==> config.mk <==
export PLATFORM = ihp-sg13g2
export DESIGN_NAME = cdc_hs_arbiter
export DESIGN_NICKNAME = d
export VERILOG_FILES = /design/src/rtl/cdc_hs_pkg.sv /design/src/rtl/cdc_2ff_sync.sv /design/src/rtl/cdc_hs_arbiter.sv
export SDC_FILE = /design/constraint.sdc
export NUM_CORES = 1
export LEC_CHECK = 0
export BUFFER_PORTS_ARGS = -buffer_cell sg13g2_buf_4
export CAP_MARGIN = 20
export CORE_MARGIN = 25
export CORE_UTILIZATION = 50
export DETAILED_ROUTE_END_ITERATION = 7
export HOLD_SLACK_MARGIN = 0.05
export MAX_ROUTING_LAYER = Metal4
export PLACE_DENSITY = 0.82
export SLEW_MARGIN = 20
export SYNTH_ARGS = -nofsm -noshare
export SYNTH_HDL_FRONTEND = slang
export SYNTH_SLANG_ARGS = --single-unit
==> constraint.sdc <==
create_clock -name clk -period 1.6 [get_ports clk]
set_input_delay 0 -clock clk [delete_from_list [all_inputs] [get_ports clk]]
set_output_delay 0 -clock clk [all_outputs]
set_load 0.01 [all_outputs]
==> src/rtl/cdc_hs_pkg.sv <==
// Shared types and helpers for the handshake CDC arbiter.
package cdc_hs_pkg;

  typedef enum logic [1:0] {
    HS_IDLE,
    HS_WAIT_HI,
    HS_WAIT_LO,
    HS_DRAIN
  } hs_state_e;

  // Widest requester vector rr_pick can search; NUM_REQ must not exceed it.
  localparam int unsigned RR_MAX   = 32;
  localparam int unsigned RR_IDX_W = 5;

  typedef struct packed {
    logic                found;
    logic [RR_IDX_W-1:0] idx;
  } rr_pick_t;

  // First set bit of req[n-1:0] searching upward from ptr, wrapping modulo n.
  function automatic rr_pick_t rr_pick(input logic [RR_MAX-1:0] req,
                                       input int unsigned       ptr,
                                       input int unsigned       n);
    rr_pick_t    r;
    int unsigned j;
    r = '0;
    for (int unsigned k = 0; k < RR_MAX; k++) begin
      if (k < n && !r.found) begin
        j = ptr + k;
        if (j >= n) j = j - n;
        if (req[j[RR_IDX_W-1:0]]) begin
          r.found = 1'b1;
          r.idx   = j[RR_IDX_W-1:0];
        end
      end
    end
    return r;
  endfunction

endpackage

==> src/rtl/cdc_2ff_sync.sv <==
// Two-flop synchroniser for signals arriving asynchronously to clk.
module cdc_2ff_sync #(
  parameter int unsigned W = 1
) (
  input  logic         clk,
  input  logic         rst_n,
  input  logic [W-1:0] d,
  output logic [W-1:0] q
);

  logic [W-1:0] meta;

  // Two-stage capture; reset clears both stages so a stale input reads as 0.
  always_ff @(posedge clk) begin
    if (!rst_n) begin
      meta <= '0;
      q    <= '0;
    end else begin
      meta <= d;
      q    <= meta;
    end
  end

endmodule

==> src/rtl/cdc_hs_arbiter.sv <==
// Round-robin arbiter sharing one 4-phase req/ack crossing among NUM_REQ requesters.
module cdc_hs_arbiter
  import cdc_hs_pkg::*;
#(
  parameter int unsigned NUM_REQ     = 4,
  parameter int unsigned DATA_W      = 32,
  parameter int unsigned TIMEOUT_CYC = 255
) (
  input  logic                       clk,
  input  logic                       rst,
  input  logic [NUM_REQ-1:0]         req_valid,
  input  logic [NUM_REQ*DATA_W-1:0]  req_data,
  output logic [NUM_REQ-1:0]         req_ready,
  output logic [NUM_REQ-1:0]         done,
  output logic                       err_timeout,
  output logic [$clog2(NUM_REQ)-1:0] grant_id,
  output logic                       busy,
  output logic                       xreq,
  output logic [DATA_W-1:0]          xdata,
  input  logic                       xack_async
);

  localparam int unsigned ID_W  = $clog2(NUM_REQ);
  localparam int unsigned TMR_W = (TIMEOUT_CYC == 0) ? 1 : $clog2(TIMEOUT_CYC + 1);
  localparam bit          TMO_EN = (TIMEOUT_CYC != 0);
  localparam logic [TMR_W-1:0] TMO_LAST = TMR_W'((TIMEOUT_CYC == 0) ? 0 : TIMEOUT_CYC - 1);

  hs_state_e         state;
  logic [ID_W-1:0]   rr_ptr;
  logic [TMR_W-1:0]  timer;
  logic              ack_s;
  rr_pick_t          pick;
  logic [ID_W-1:0]   win_id;
  logic              accept;
  logic              ack_done;
  logic              tmo_hit;
  logic              unused_pick_idx;

  cdc_2ff_sync #(.W(1)) u_ack_sync (
    .clk   (clk),
    .rst_n (~rst),
    .d     (xack_async),
    .q     (ack_s)
  );

  // Winner selection and the single-cycle event decodes.
  always_comb begin
    pick     = rr_pick(RR_MAX'(req_valid), 32'(rr_ptr), NUM_REQ);
    win_id   = pick.idx[ID_W-1:0];
    accept   = !rst && (state == HS_IDLE) && pick.found && !ack_s;
    ack_done = !rst && (state == HS_WAIT_LO) && !ack_s;
    tmo_hit  = TMO_EN && !rst && (state == HS_WAIT_HI) && !ack_s && (timer == TMO_LAST);
  end

  assign unused_pick_idx = ^pick.idx;

  // One-hot pulses for accept and completion, plus status.
  always_comb begin
    req_ready = '0;
    done      = '0;
    if (accept)   req_ready[win_id] = 1'b1;
    if (ack_done) done[grant_id]    = 1'b1;
    err_timeout = tmo_hit;
    busy        = (state != HS_IDLE);
  end

  // Handshake sequencer with payload, grant, RR pointer and timeout timer.
  always_ff @(posedge clk) begin
    if (rst) begin
      state    <= HS_IDLE;
      rr_ptr   <= '0;
      xreq     <= 1'b0;
      xdata    <= '0;
      grant_id <= '0;
      timer    <= '0;
    end else begin
      case (state)
        HS_IDLE: begin
          if (accept) begin
            xdata    <= req_data[32'(win_id) * DATA_W +: DATA_W];
            grant_id <= win_id;
            xreq     <= 1'b1;
            rr_ptr   <= (win_id == ID_W'(NUM_REQ - 1)) ? '0 : win_id + ID_W'(1);
            timer    <= '0;
            state    <= HS_WAIT_HI;
          end
        end
        HS_WAIT_HI: begin
          if (timer != '1) timer <= timer + TMR_W'(1);
          // An ack landing on the timeout cycle takes priority over the abort.
          if (ack_s) begin
            xreq  <= 1'b0;
            state <= HS_WAIT_LO;
          end else if (tmo_hit) begin
            xreq  <= 1'b0;
            state <= HS_DRAIN;
          end
        end
        HS_WAIT_LO: begin
          if (!ack_s) state <= HS_IDLE;
        end
        HS_DRAIN: begin
          if (!ack_s) state <= HS_IDLE;
        end
        default: state <= HS_IDLE;
      endcase
    end
  end

endmodule
[Word-level counts from Yosys, hierarchy flattened]
Cells that the tools add are included.
Word-level totals
  register bits: 49
  latch bits: 0
  RAM bits: 0
  memory bits (read-only): 0
  input port bits: 135
  output and inout port bits: 45
  logic and storage cells: 101
  memories kept: 0
Operators by class
  add/subtract/negate cells: 9
  multiply operators: 0
  divide/modulo/power cells: 0
  order comparisons: 12
  equality and inequality tests: 10
  shift-type cells: 1
  multiplexer cells: 41
  bitwise operators: 0
  reductions and logical operators: 20
Operators by type and width (count)
  $shiftx 128x8->32: 1
  $mux 6: 7
  $mux 5: 7
  $lt 5x6->1 const B: 4
  $bmux 1 s5: 4
  $mux 8: 2
  $pmux 8 s2: 1
  $sub 3x3->4 const B: 3
  $logic_and 1x1->1: 10
  $mux 2: 5
  $ge 3x3->1 const B: 3
  $mux 1: 9
  $reduce_and 3->1: 3
  $add 8x1->8 const B: 1
  $eq 8x8->1 const B: 1
  $mux 4: 2
  $ne 8x8->1 const B: 1
  $add 2x2->3 const B: 2
  $eq 2x2->1 const B: 3
  $lt 2x3->1 const B: 2
  $pmux 2 s3: 1
  $demux 1 s2: 2
  $ge 2x1->1 const B: 2
  $ne 2x2->1 const B: 2
  other kinds (13): 15

[Logic depth before layout (Yosys ltp)]
Gate-level depths: netlist (run 1).
  depth after elaboration: 25
  mapped depth: 9

[Cells and area by module]
Synthesis (run 1) repeated with hierarchy kept, for this count alone.
Second synthesis, totals
  cells, all modules: 347
  area total of the unflattened synthesis: 5674.9 µm²
By module, submodules not included
  cdc_hs_arbiter: instances 1, cells an instance 342, area each 5551.5 µm²
  cdc_2ff_sync: instances 1, cells an instance 5, area each 123.4 µm²

[Least setup slack after synthesis (run 1)]
No wires, ideal clock.
  path type: register to register
  from: register state[0]
  to: register xdata[19]
  library setup time: 0.116 ns
  arrival time: 1.175 ns
  data required time: 1.484 ns
  path slack: 0.310 ns
  cell stages (with the launch flop): 10
  cell sequence: dfrbpq_1 buf_16 or2_1 buf_4 nor4_2 nand4_1 buf_4 buf_16 a21oi_2 or3_1
Between the ends
  word-level cells in the longest chain between the ends: 5
RTL lines
  start: declaration: RTL line cdc_hs_arbiter.sv:28  | hs_state_e state;
  start signal: assignment: RTL line cdc_hs_arbiter.sv:70  | state <= HS_IDLE;
  start signal: assignment: RTL line cdc_hs_arbiter.sv:85  | state <= HS_WAIT_HI;
  start signal: assignment: RTL line cdc_hs_arbiter.sv:93  | state <= HS_WAIT_LO;
  $logic_not 2->1 (*): RTL line cdc_hs_arbiter.sv:50, cdc_hs_arbiter.sv:77
  $logic_and 1x1->1 (3 in series): RTL line cdc_hs_arbiter.sv:50  | accept = !rst && (state == HS_IDLE) && pick.found && !ack_s;
  $reduce_and 2->1 (no line) (*)
  end signal: assignment: RTL line cdc_hs_arbiter.sv:80  | xdata <= req_data[32'(win_id) * DATA_W +: DATA_W];
  end: declaration: RTL line cdc_hs_arbiter.sv:19  | output logic [DATA_W-1:0] xdata,
Mark *: on every way between the ends. The rest lies on a longest branch, timed or not.
A chain may end at the register's enable or synchronous reset.

[Worst setup path in the final report (run 1)]
  from: register rr_ptr[1]
  to: register xdata[0]
Between the ends
  word-level cells in the longest chain between the ends: 13
  elaborated cells between the ends (all ways): 37
RTL lines
  start: declaration: RTL line cdc_hs_arbiter.sv:29  | logic [ID_W-1:0] rr_ptr;
  start signal: assignment: RTL line cdc_hs_arbiter.sv:83  | rr_ptr <= (win_id == ID_W'(NUM_REQ - 1)) ? '0 : win_id + ID_W'(1);
  $add 2x1->3: RTL line cdc_hs_pkg.sv:29  | j = ptr + k;
  $sub 3x3->4 / $ge 3x3->1 (equally long branches): RTL line cdc_hs_pkg.sv:30  | if (j >= n) j = j - n;
  $mux 5: RTL line cdc_hs_pkg.sv:30
  $mux 5: RTL line cdc_hs_pkg.sv:28  | if (k < n && !r.found) begin
  $bmux 1 s5: RTL line cdc_hs_pkg.sv:31  | if (req[j[RR_IDX_W-1:0]]) begin
  $mux 1 (implied by the code): RTL line cdc_hs_pkg.sv:31
  $mux 6: RTL line cdc_hs_pkg.sv:31
  $mux 6: RTL line cdc_hs_pkg.sv:28
  $mux 6 (on tied branches): RTL line cdc_hs_pkg.sv:31, cdc_hs_pkg.sv:28
  $mux 6: RTL line cdc_hs_pkg.sv:28
  $mux 6 / $logic_and 1x1->1 (equally long branches): RTL line cdc_hs_pkg.sv:31, cdc_hs_arbiter.sv:50
  $mux 6 (*): RTL line cdc_hs_pkg.sv:28
  $shiftx 128x8->32 / $reduce_and 2->1 (equally long branches)
Mark *: on every way between the ends. The rest lies on a longest branch, timed or not. The select of a mux whose other input is x is not followed.

==> qor.txt, run 1 <==
=================================================================================
Outcome ............................................................ finished, final reports clean
Number of sinks handled by clock tree synthesis ....................           49
Sequential share of power ..........................................        54.7%
Type of the worst setup path .......................................   reg -> reg
Number of hold-slack violations in the final timing report .........            0
Min-Delay Path Class ...............................................    in -> reg
Design internal power ..............................................    0.00270 W
First-pass iteration count of the detailed router ..................            4
Area added between synthesis and finish ............................        47.0%
Max frequency ......................................................    0.660 GHz
DPL Wire Length ....................................................     16700 um
Clock insertion delay at the later pin of the skew report ..........      0.23 ns
First-pass GRT wire length .........................................     29100 um
Power density over the cells .......................................  363 mW/mm^2
Post-route clock period utilization ................................        94.6%
Maximum VDD drop ...................................................    0.00487 V
Net Sw Frac ........................................................        23.1%
Total die area .....................................................  0.0271 mm^2
Post-route total power .............................................    0.00351 W
Violation count after the first detailed-routing iteration .........          291
Total number of vias ...............................................         3755
Share of layout cells above drive strength 1 .......................        34.3%
Slew Limit Fails ...................................................            0
Global route overflow ..............................................            0
Clock root cell .................................................... sg13g2_buf_4
Total number of nets in the final design ...........................          784
Post-detailed-route via-to-cell ratio ..............................         5.74
Vias in the first global route .....................................         3937
Max-Cap Viols ......................................................            0
Leakage Power ......................................................       259 nW
H-Tree Level Count .................................................            3
IO buf count .......................................................          179
Vert. Die Dim ......................................................       165 um
Detailed Route WL ..................................................     19500 um
Final setup fails ..................................................            0
Cell taking the most area after synthesis .......................... sg13g2_dfrbpq_1
Yosys warnings .....................................................            1
Number of antenna violations at the first check in global routing ..            0
Post-layout util ...................................................        77.3%
Setup repair after global routing missed its margin ................        false
Tap Cells ..........................................................            0
Flops & latches, synth .............................................           49
Netlist cell types .................................................           33
Summed instance area of the synthesized netlist .................... 0.00658 mm^2
Synth top area share ...............................................        36.5%
Number of buffers added by the clock tree synthesis step ...........            9
Synth top area cells ............................................... sg13g2_dfrbpq_1 (36%), sg13g2_nand3b_1 (7.7%), sg13g2_mux4_1 (6.9%), sg13g2_o21ai_1 (6.2%), sg13g2_a221oi_1 (4.6%)
Minimum setup slack after placement ................................  -0.00824 ns
Worst R2R Path Depth ...............................................            7
Final antenna diode count ..........................................            0
DRC errors left ....................................................            0
Gates resized, CTS repair ..........................................            0
Sequential fraction of the synthesis area ..........................        36.5%
Main synth FF type ................................................. sg13g2_dfrbpq_1
Final worst-path setup slack .......................................    0.0856 ns
Arrival time at the worst endpoint .................................      1.63 ns
Count of nets left with antenna violations after detail routing ....            0
Initial Util .......................................................        52.6%
Critical R2R Capture ...............................................     xdata[0]
Fin crit period ....................................................      1.51 ns
Capturing element type of the critical path ........................     register
Wire length per cell ...............................................      29.9 um
Origin of the critical flop-to-flop path ...........................    rr_ptr[1]
Kind of start point of the critical path ...........................     register
CTS tree ...........................................................        built
Worst rel slew slack ...............................................        87.2%
Synthesized area divided by synthesized cell count .................    16.5 um^2
Final setup TNS ....................................................         0 ns
Number of core rows ................................................           29
Worst hold path cell count .........................................            4
Synthesized instance count .........................................          398
Worst slew pin tran ................................................     0.322 ns
Total global routing track utilization .............................        13.5%
Worst reg2reg setup slack ..........................................      0.09 ns
Pin count of the biggest net entering global routing ...............            9
Required time at the endpoint of the critical path .................      1.72 ns
Fraction of power consumed by the clock network ....................        14.8%
Worst clock skew ...................................................   0.00720 ns
Worst hold start ................................................... req_data[76]
I/O pin total ......................................................          180
Pins over their fanout limit .......................................            0
X dimension of the die .............................................       165 um
Placeable Area .....................................................  0.0125 mm^2
Endpoint of the worst hold-timing path .............................    xdata[12]
Final Wtd Congestion ...............................................        0.723
CP Max Fanout ......................................................            8
Number of filler cells placed in the layout ........................          540
Share of power burned in combinational logic .......................        30.5%
Deepest clock path buffer count ....................................            2
Clock slew seen by the registers of the worst setup and hold paths .      0.06 ns
Sw Pwr .............................................................   0.000811 W
=================================================================================
## area by class of cell
| cell class | instances | area [um^2] | area share, % |
|---|---|---|---|
| clock buffer | 9 | 131 | 1.35 |
| tie | 49 | 356 | 3.67 |
| multi-input combinational | 298 | 3650 | 37.7 |
| sequential | 49 | 2400 | 24.8 |
| timing repair buffer | 237 | 3080 | 31.8 |
| inverter | 5 | 27.2 | 0.281 |
| clock inverter | 7 | 38.1 | 0.394 |
## Yosys cell counts (10+ instances only)
master,number
sg13g2_or3_1,20
sg13g2_a21oi_1,10
sg13g2_o21ai_1,45
sg13g2_a21oi_2,18
sg13g2_nor2_1,16
sg13g2_mux4_1,12
sg13g2_nand2_1,15
sg13g2_nand3b_1,40
sg13g2_mux2_1,15
sg13g2_buf_1,28
sg13g2_a221oi_1,21
sg13g2_nor2b_1,17
sg13g2_and2_1,23
sg13g2_dfrbpq_1,49
## stage by stage
step	hold slack (ns)	std cells	instance area, um^2
after global placement	0.156	635	9470
after detailed placement	0.157	635	9470
final	0.0693	654	9680
after floorplan	0.0901	446	6930
after CTS	0.0565	654	9680
after global routing	0.0580	654	9680
## what timing repair did
item	in CTS	in global routing
setup buffers	1	0
hold endpoints to repair	5	0
hold buffers	2	0
setup endpoints to repair	3	0
## layout by cell type, fill, tap and decap left out, drive strengths merged, types with 4 or more instances in the layout
master,Yosys,final
nor2,18,18
nor3,8,8
mux4,12,12
or3,20,20
tiehi,1,49
o21ai,45,45
and2,23,23
nor2b,17,17
buf,45,244
a21oi,28,28
mux2,15,15
nand3,5,5
a221oi,21,21
nand2,15,15
nand2b,6,6
inv,5,12
nor4,10,10
nand3b,40,40
xnor2,4,4
dfrbpq,49,49
a21o,4,4
## registers in the layout, summed over array words and instances, names as in the netlist
signal / flops
u_ack_sync.meta: 1
u_ack_sync.q: 1
grant_id: 2
xreq: 1
xdata: 32
state: 2
timer: 8
rr_ptr: 2
## cell families (layout without fill, tap and decap cells)
kind of cell / count (synthesis) / count (layout) / share of synthesized area [%]
compound gates: 99 / 99 / 17.1
simple gates: 168 / 168 / 26.3
other cells: 1 / 49 / 0.110
xor+xnor: 4 / 4 / 0.882
mux: 27 / 27 / 11.1
buf+inv: 50 / 258 / 8.05
flops: 49 / 49 / 36.5
## critical path, cell delays in order, from the launching register on
cell	delay [ns]
sg13g2_dfrbpq_1	0.25
sg13g2_nand2_1	0.10
sg13g2_or2_1	0.21
sg13g2_nand3_1	0.08
sg13g2_buf_4	0.14
sg13g2_buf_2	0.22
sg13g2_mux4_1	0.28
sg13g2_mux2_1	0.12
## worst max-delay path by stage
stage	start	end	slack [ns]	depth (start not counted)
4_1_cts	rr_ptr[1]	xdata[0]	0.09	7
5_1_grt	rr_ptr[1]	xdata[0]	0.002	7
2_1_floorplan	state[0]	xdata[19]	0.31	9
3_3_place_gp	rr_ptr[1]	xdata[2]	0.13	7
6_report	rr_ptr[1]	xdata[0]	0.09	7
3_5_place_dp	rr_ptr[1]	xdata[2]	-0.008	7
## power groups by stage
stage               clock, W  combinational, W  sequential (W)
finish              0.000518           0.00107         0.00192
detailed placement         0           0.00107         0.00195
CTS                 0.000531           0.00108         0.00192
floorplan                  0          0.000561         0.00196
global placement           0           0.00105         0.00194
global route        0.000578           0.00116         0.00193
## layer usage
layer | share of wire (%) | track usage (%) | vias up | wire (um)
Metal4 | 3.8 | 0.219 | 0 | 742
Metal1 | - | - | 1965 | -
Metal2 | 59 | 27.5 | 1688 | 11400
Metal5 | 0 | - | - | 0
Metal3 | 38 | 12.9 | 102 | 7350
Power figures use the tool's default switching activity.
==> inputs of run 2 (changes only) <==
Settings changed: REMOVE_ABC_BUFFERS from default to 1.
==> run 2 against run 1 <==
Against the previous run:
- first-iteration DRC count decreased by 5.8%
- hold slack lost 0.0013 ns
- die area unchanged
- critical path type unchanged
- largest cell class unchanged
==> qor.txt, run 2 (synthesized netlist as in run 1, its figures left out) <==
=================================================================================
Maximum VDD drop ...................................................    0.00396 V
Number of core rows ................................................           29
Register name with the most flops ..................................        xdata
Pins over their fanout limit .......................................            0
Critical R2R Capture ...............................................    xdata[20]
Post-route clock period utilization ................................        91.1%
Slew Limit Fails ...................................................            0
Max frequency ......................................................    0.686 GHz
Total die area .....................................................  0.0271 mm^2
Tap Cells ..........................................................            0
Wire length per cell ...............................................      29.7 um
Share of power burned in combinational logic .......................        30.7%
Worst setup path endpoint ..........................................    xdata[20]
Pin count of the biggest net entering global routing ...............            9
Most common cell after layout, fill and taps aside ................. sg13g2_buf_4
Worst clock skew ...................................................   0.00862 ns
Required time at the endpoint of the critical path .................      1.72 ns
Post-layout instance area .......................................... 0.00970 mm^2
First-pass GRT wire length .........................................     28900 um
Number of filler cells placed in the layout ........................          553
Power density over the cells .......................................  362 mW/mm^2
Number of hold-slack violations in the final timing report .........            0
Global route overflow ..............................................            0
Outcome ............................................................ finished, final reports clean
Clock insertion delay at the later pin of the skew report ..........      0.24 ns
H-Tree Level Count .................................................            3
Final worst-path setup slack .......................................     0.142 ns
Worst R2R Path Depth ...............................................            7
CP Max Fanout ......................................................            8
DPL Wire Length ....................................................     16900 um
Total number of nets in the final design ...........................          785
Worst rel slew slack ...............................................        86.7%
Vias in the first global route .....................................         4076
Critical path startpoint ...........................................     state[0]
Min-Delay Path Class ...............................................    in -> reg
Vert. Die Dim ......................................................       165 um
Registers with the most flip-flops ................................. xdata (32), timer (8)
Count of nets left with antenna violations after detail routing ....            0
Number of flip-flops in the largest register .......................           32
DRC errors left ....................................................            0
Worst reg2reg setup slack ..........................................      0.14 ns
X dimension of the die .............................................       165 um
Share of layout cells above drive strength 1 .......................        34.0%
Kind of start point of the critical path ...........................     register
CTS tree ...........................................................        built
Violation count after the first detailed-routing iteration .........          274
Number of sinks handled by clock tree synthesis ....................           49
Arrival time at the worst endpoint .................................      1.58 ns
Setup repair after global routing missed its margin ................        false
Final antenna diode count ..........................................            0
Type of the worst setup path .......................................   reg -> reg
I/O pin total ......................................................          180
IO buf count .......................................................          179
Fraction of power consumed by the clock network ....................        14.5%
Area added between synthesis and finish ............................        47.3%
Post-route total power .............................................    0.00351 W
Placeable Area .....................................................  0.0125 mm^2
Net Sw Frac ........................................................        22.9%
Area used by multi-input combinational logic ....................... 0.00365 mm^2
Clock slew seen by the registers of the worst setup and hold paths .      0.05 ns
Final setup fails ..................................................            0
Deepest clock path buffer count ....................................            2
Total number of vias ...............................................         3850
Number of buffers added by the clock tree synthesis step ...........            9
Leakage Power ......................................................       255 nW
Origin of the critical flop-to-flop path ...........................     state[0]
Sw Pwr .............................................................   0.000805 W
Gates resized, CTS repair ..........................................            0
Area after DPL ..................................................... 0.00948 mm^2
Post-detailed-route via-to-cell ratio ..............................         5.88
Fin crit period ....................................................      1.46 ns
Final setup TNS ....................................................         0 ns
Clock root cell .................................................... sg13g2_buf_4
Detailed Route WL ..................................................     19500 um
Area used by sequential logic in the layout ........................ 0.00240 mm^2
Most used cells in the layout excluding fill and tap cells ......... sg13g2_buf_4 (191), sg13g2_dfrbpq_1 (49), sg13g2_tiehi (49)
Final Wtd Congestion ...............................................        0.730
First-pass iteration count of the detailed router ..................            4
Initial Util .......................................................        52.6%
Max-Cap Viols ......................................................            0
Number of antenna violations at the first check in global routing ..            0
Sequential share of power ..........................................        54.8%
Capturing element type of the critical path ........................     register
Total global routing track utilization .............................        13.4%
Design internal power ..............................................    0.00271 W
Minimum setup slack after placement ................................     0.179 ns
Worst slew pin tran ................................................     0.333 ns
Post-layout util ...................................................        77.5%
=================================================================================
==> run 2: power by group through the flow <==
stage	Sequential, W	Clock (W)	Combinational [W]
floorplan	0.00196	0	0.000537
global placement	0.00194	0	0.00106
detailed placement	0.00195	0	0.00108
CTS	0.00193	0.000520	0.00108
global route	0.00194	0.000566	0.00117
finish	0.00192	0.000508	0.00108
==> run 2: final cells by class <==
type	count	share of cell area (%)
Timing Repair Buffer	238	32.0
Inverter	5	0.281
Multi-Input combinational cell	298	37.6
Clock buffer	9	1.35
Clock inverter	7	0.393
Tie cell	49	3.67
Sequential cell	49	24.7
==> run 2: worst max-delay path: stages, from the launching register on <==
cell	delay [ns]
sg13g2_dfrbpq_1	0.24
sg13g2_or2_1	0.17
sg13g2_nor4_2	0.24
sg13g2_nand4_1	0.22
sg13g2_buf_1	0.12
sg13g2_buf_1	0.17
sg13g2_a21oi_2	0.09
sg13g2_or3_1	0.09
==> run 2: timing repair <==
action | 4_1_cts | 5_1_grt
endpoints found under the hold margin | 5 | 0
hold buffers | 2 | 0
endpoints found under the setup margin | 0 | 2
setup buffers | 0 | 2
==> run 2: per-layer routing <==
| layer | GRT usage [%] | vias to the layer above | wire length (um) |
|---|---|---|---|
| Metal4 | 0.320 | 0 | 744 |
| Metal1 | - | 1971 | - |
| Metal3 | 14.7 | 127 | 8180 |
| Metal5 | - | - | 0 |
| Metal2 | 24.7 | 1752 | 10500 |
==> run 2: through the flow <==
| step | std cells | hold WS, ns |
|---|---|---|
| finish | 655 | 0.0680 |
| global route | 655 | 0.0613 |
| CTS | 653 | 0.0606 |
| detailed placement | 635 | 0.161 |
| global placement | 635 | 0.157 |
| floorplan | 401 | 0.0528 |
==> run 2: worst min-delay path by stage <==
stage / startpoint / end / slack [ns] / cells after the start
floorplan: rst / u_ack_sync.meta / 0.05 / 1
global placement: xack_async / u_ack_sync.meta / 0.16 / 2
detailed placement: xack_async / u_ack_sync.meta / 0.16 / 2
CTS: req_data[67] / xdata[3] / 0.06 / 4
global route: req_data[67] / xdata[3] / 0.06 / 4
finish: req_data[3] / xdata[3] / 0.07 / 4
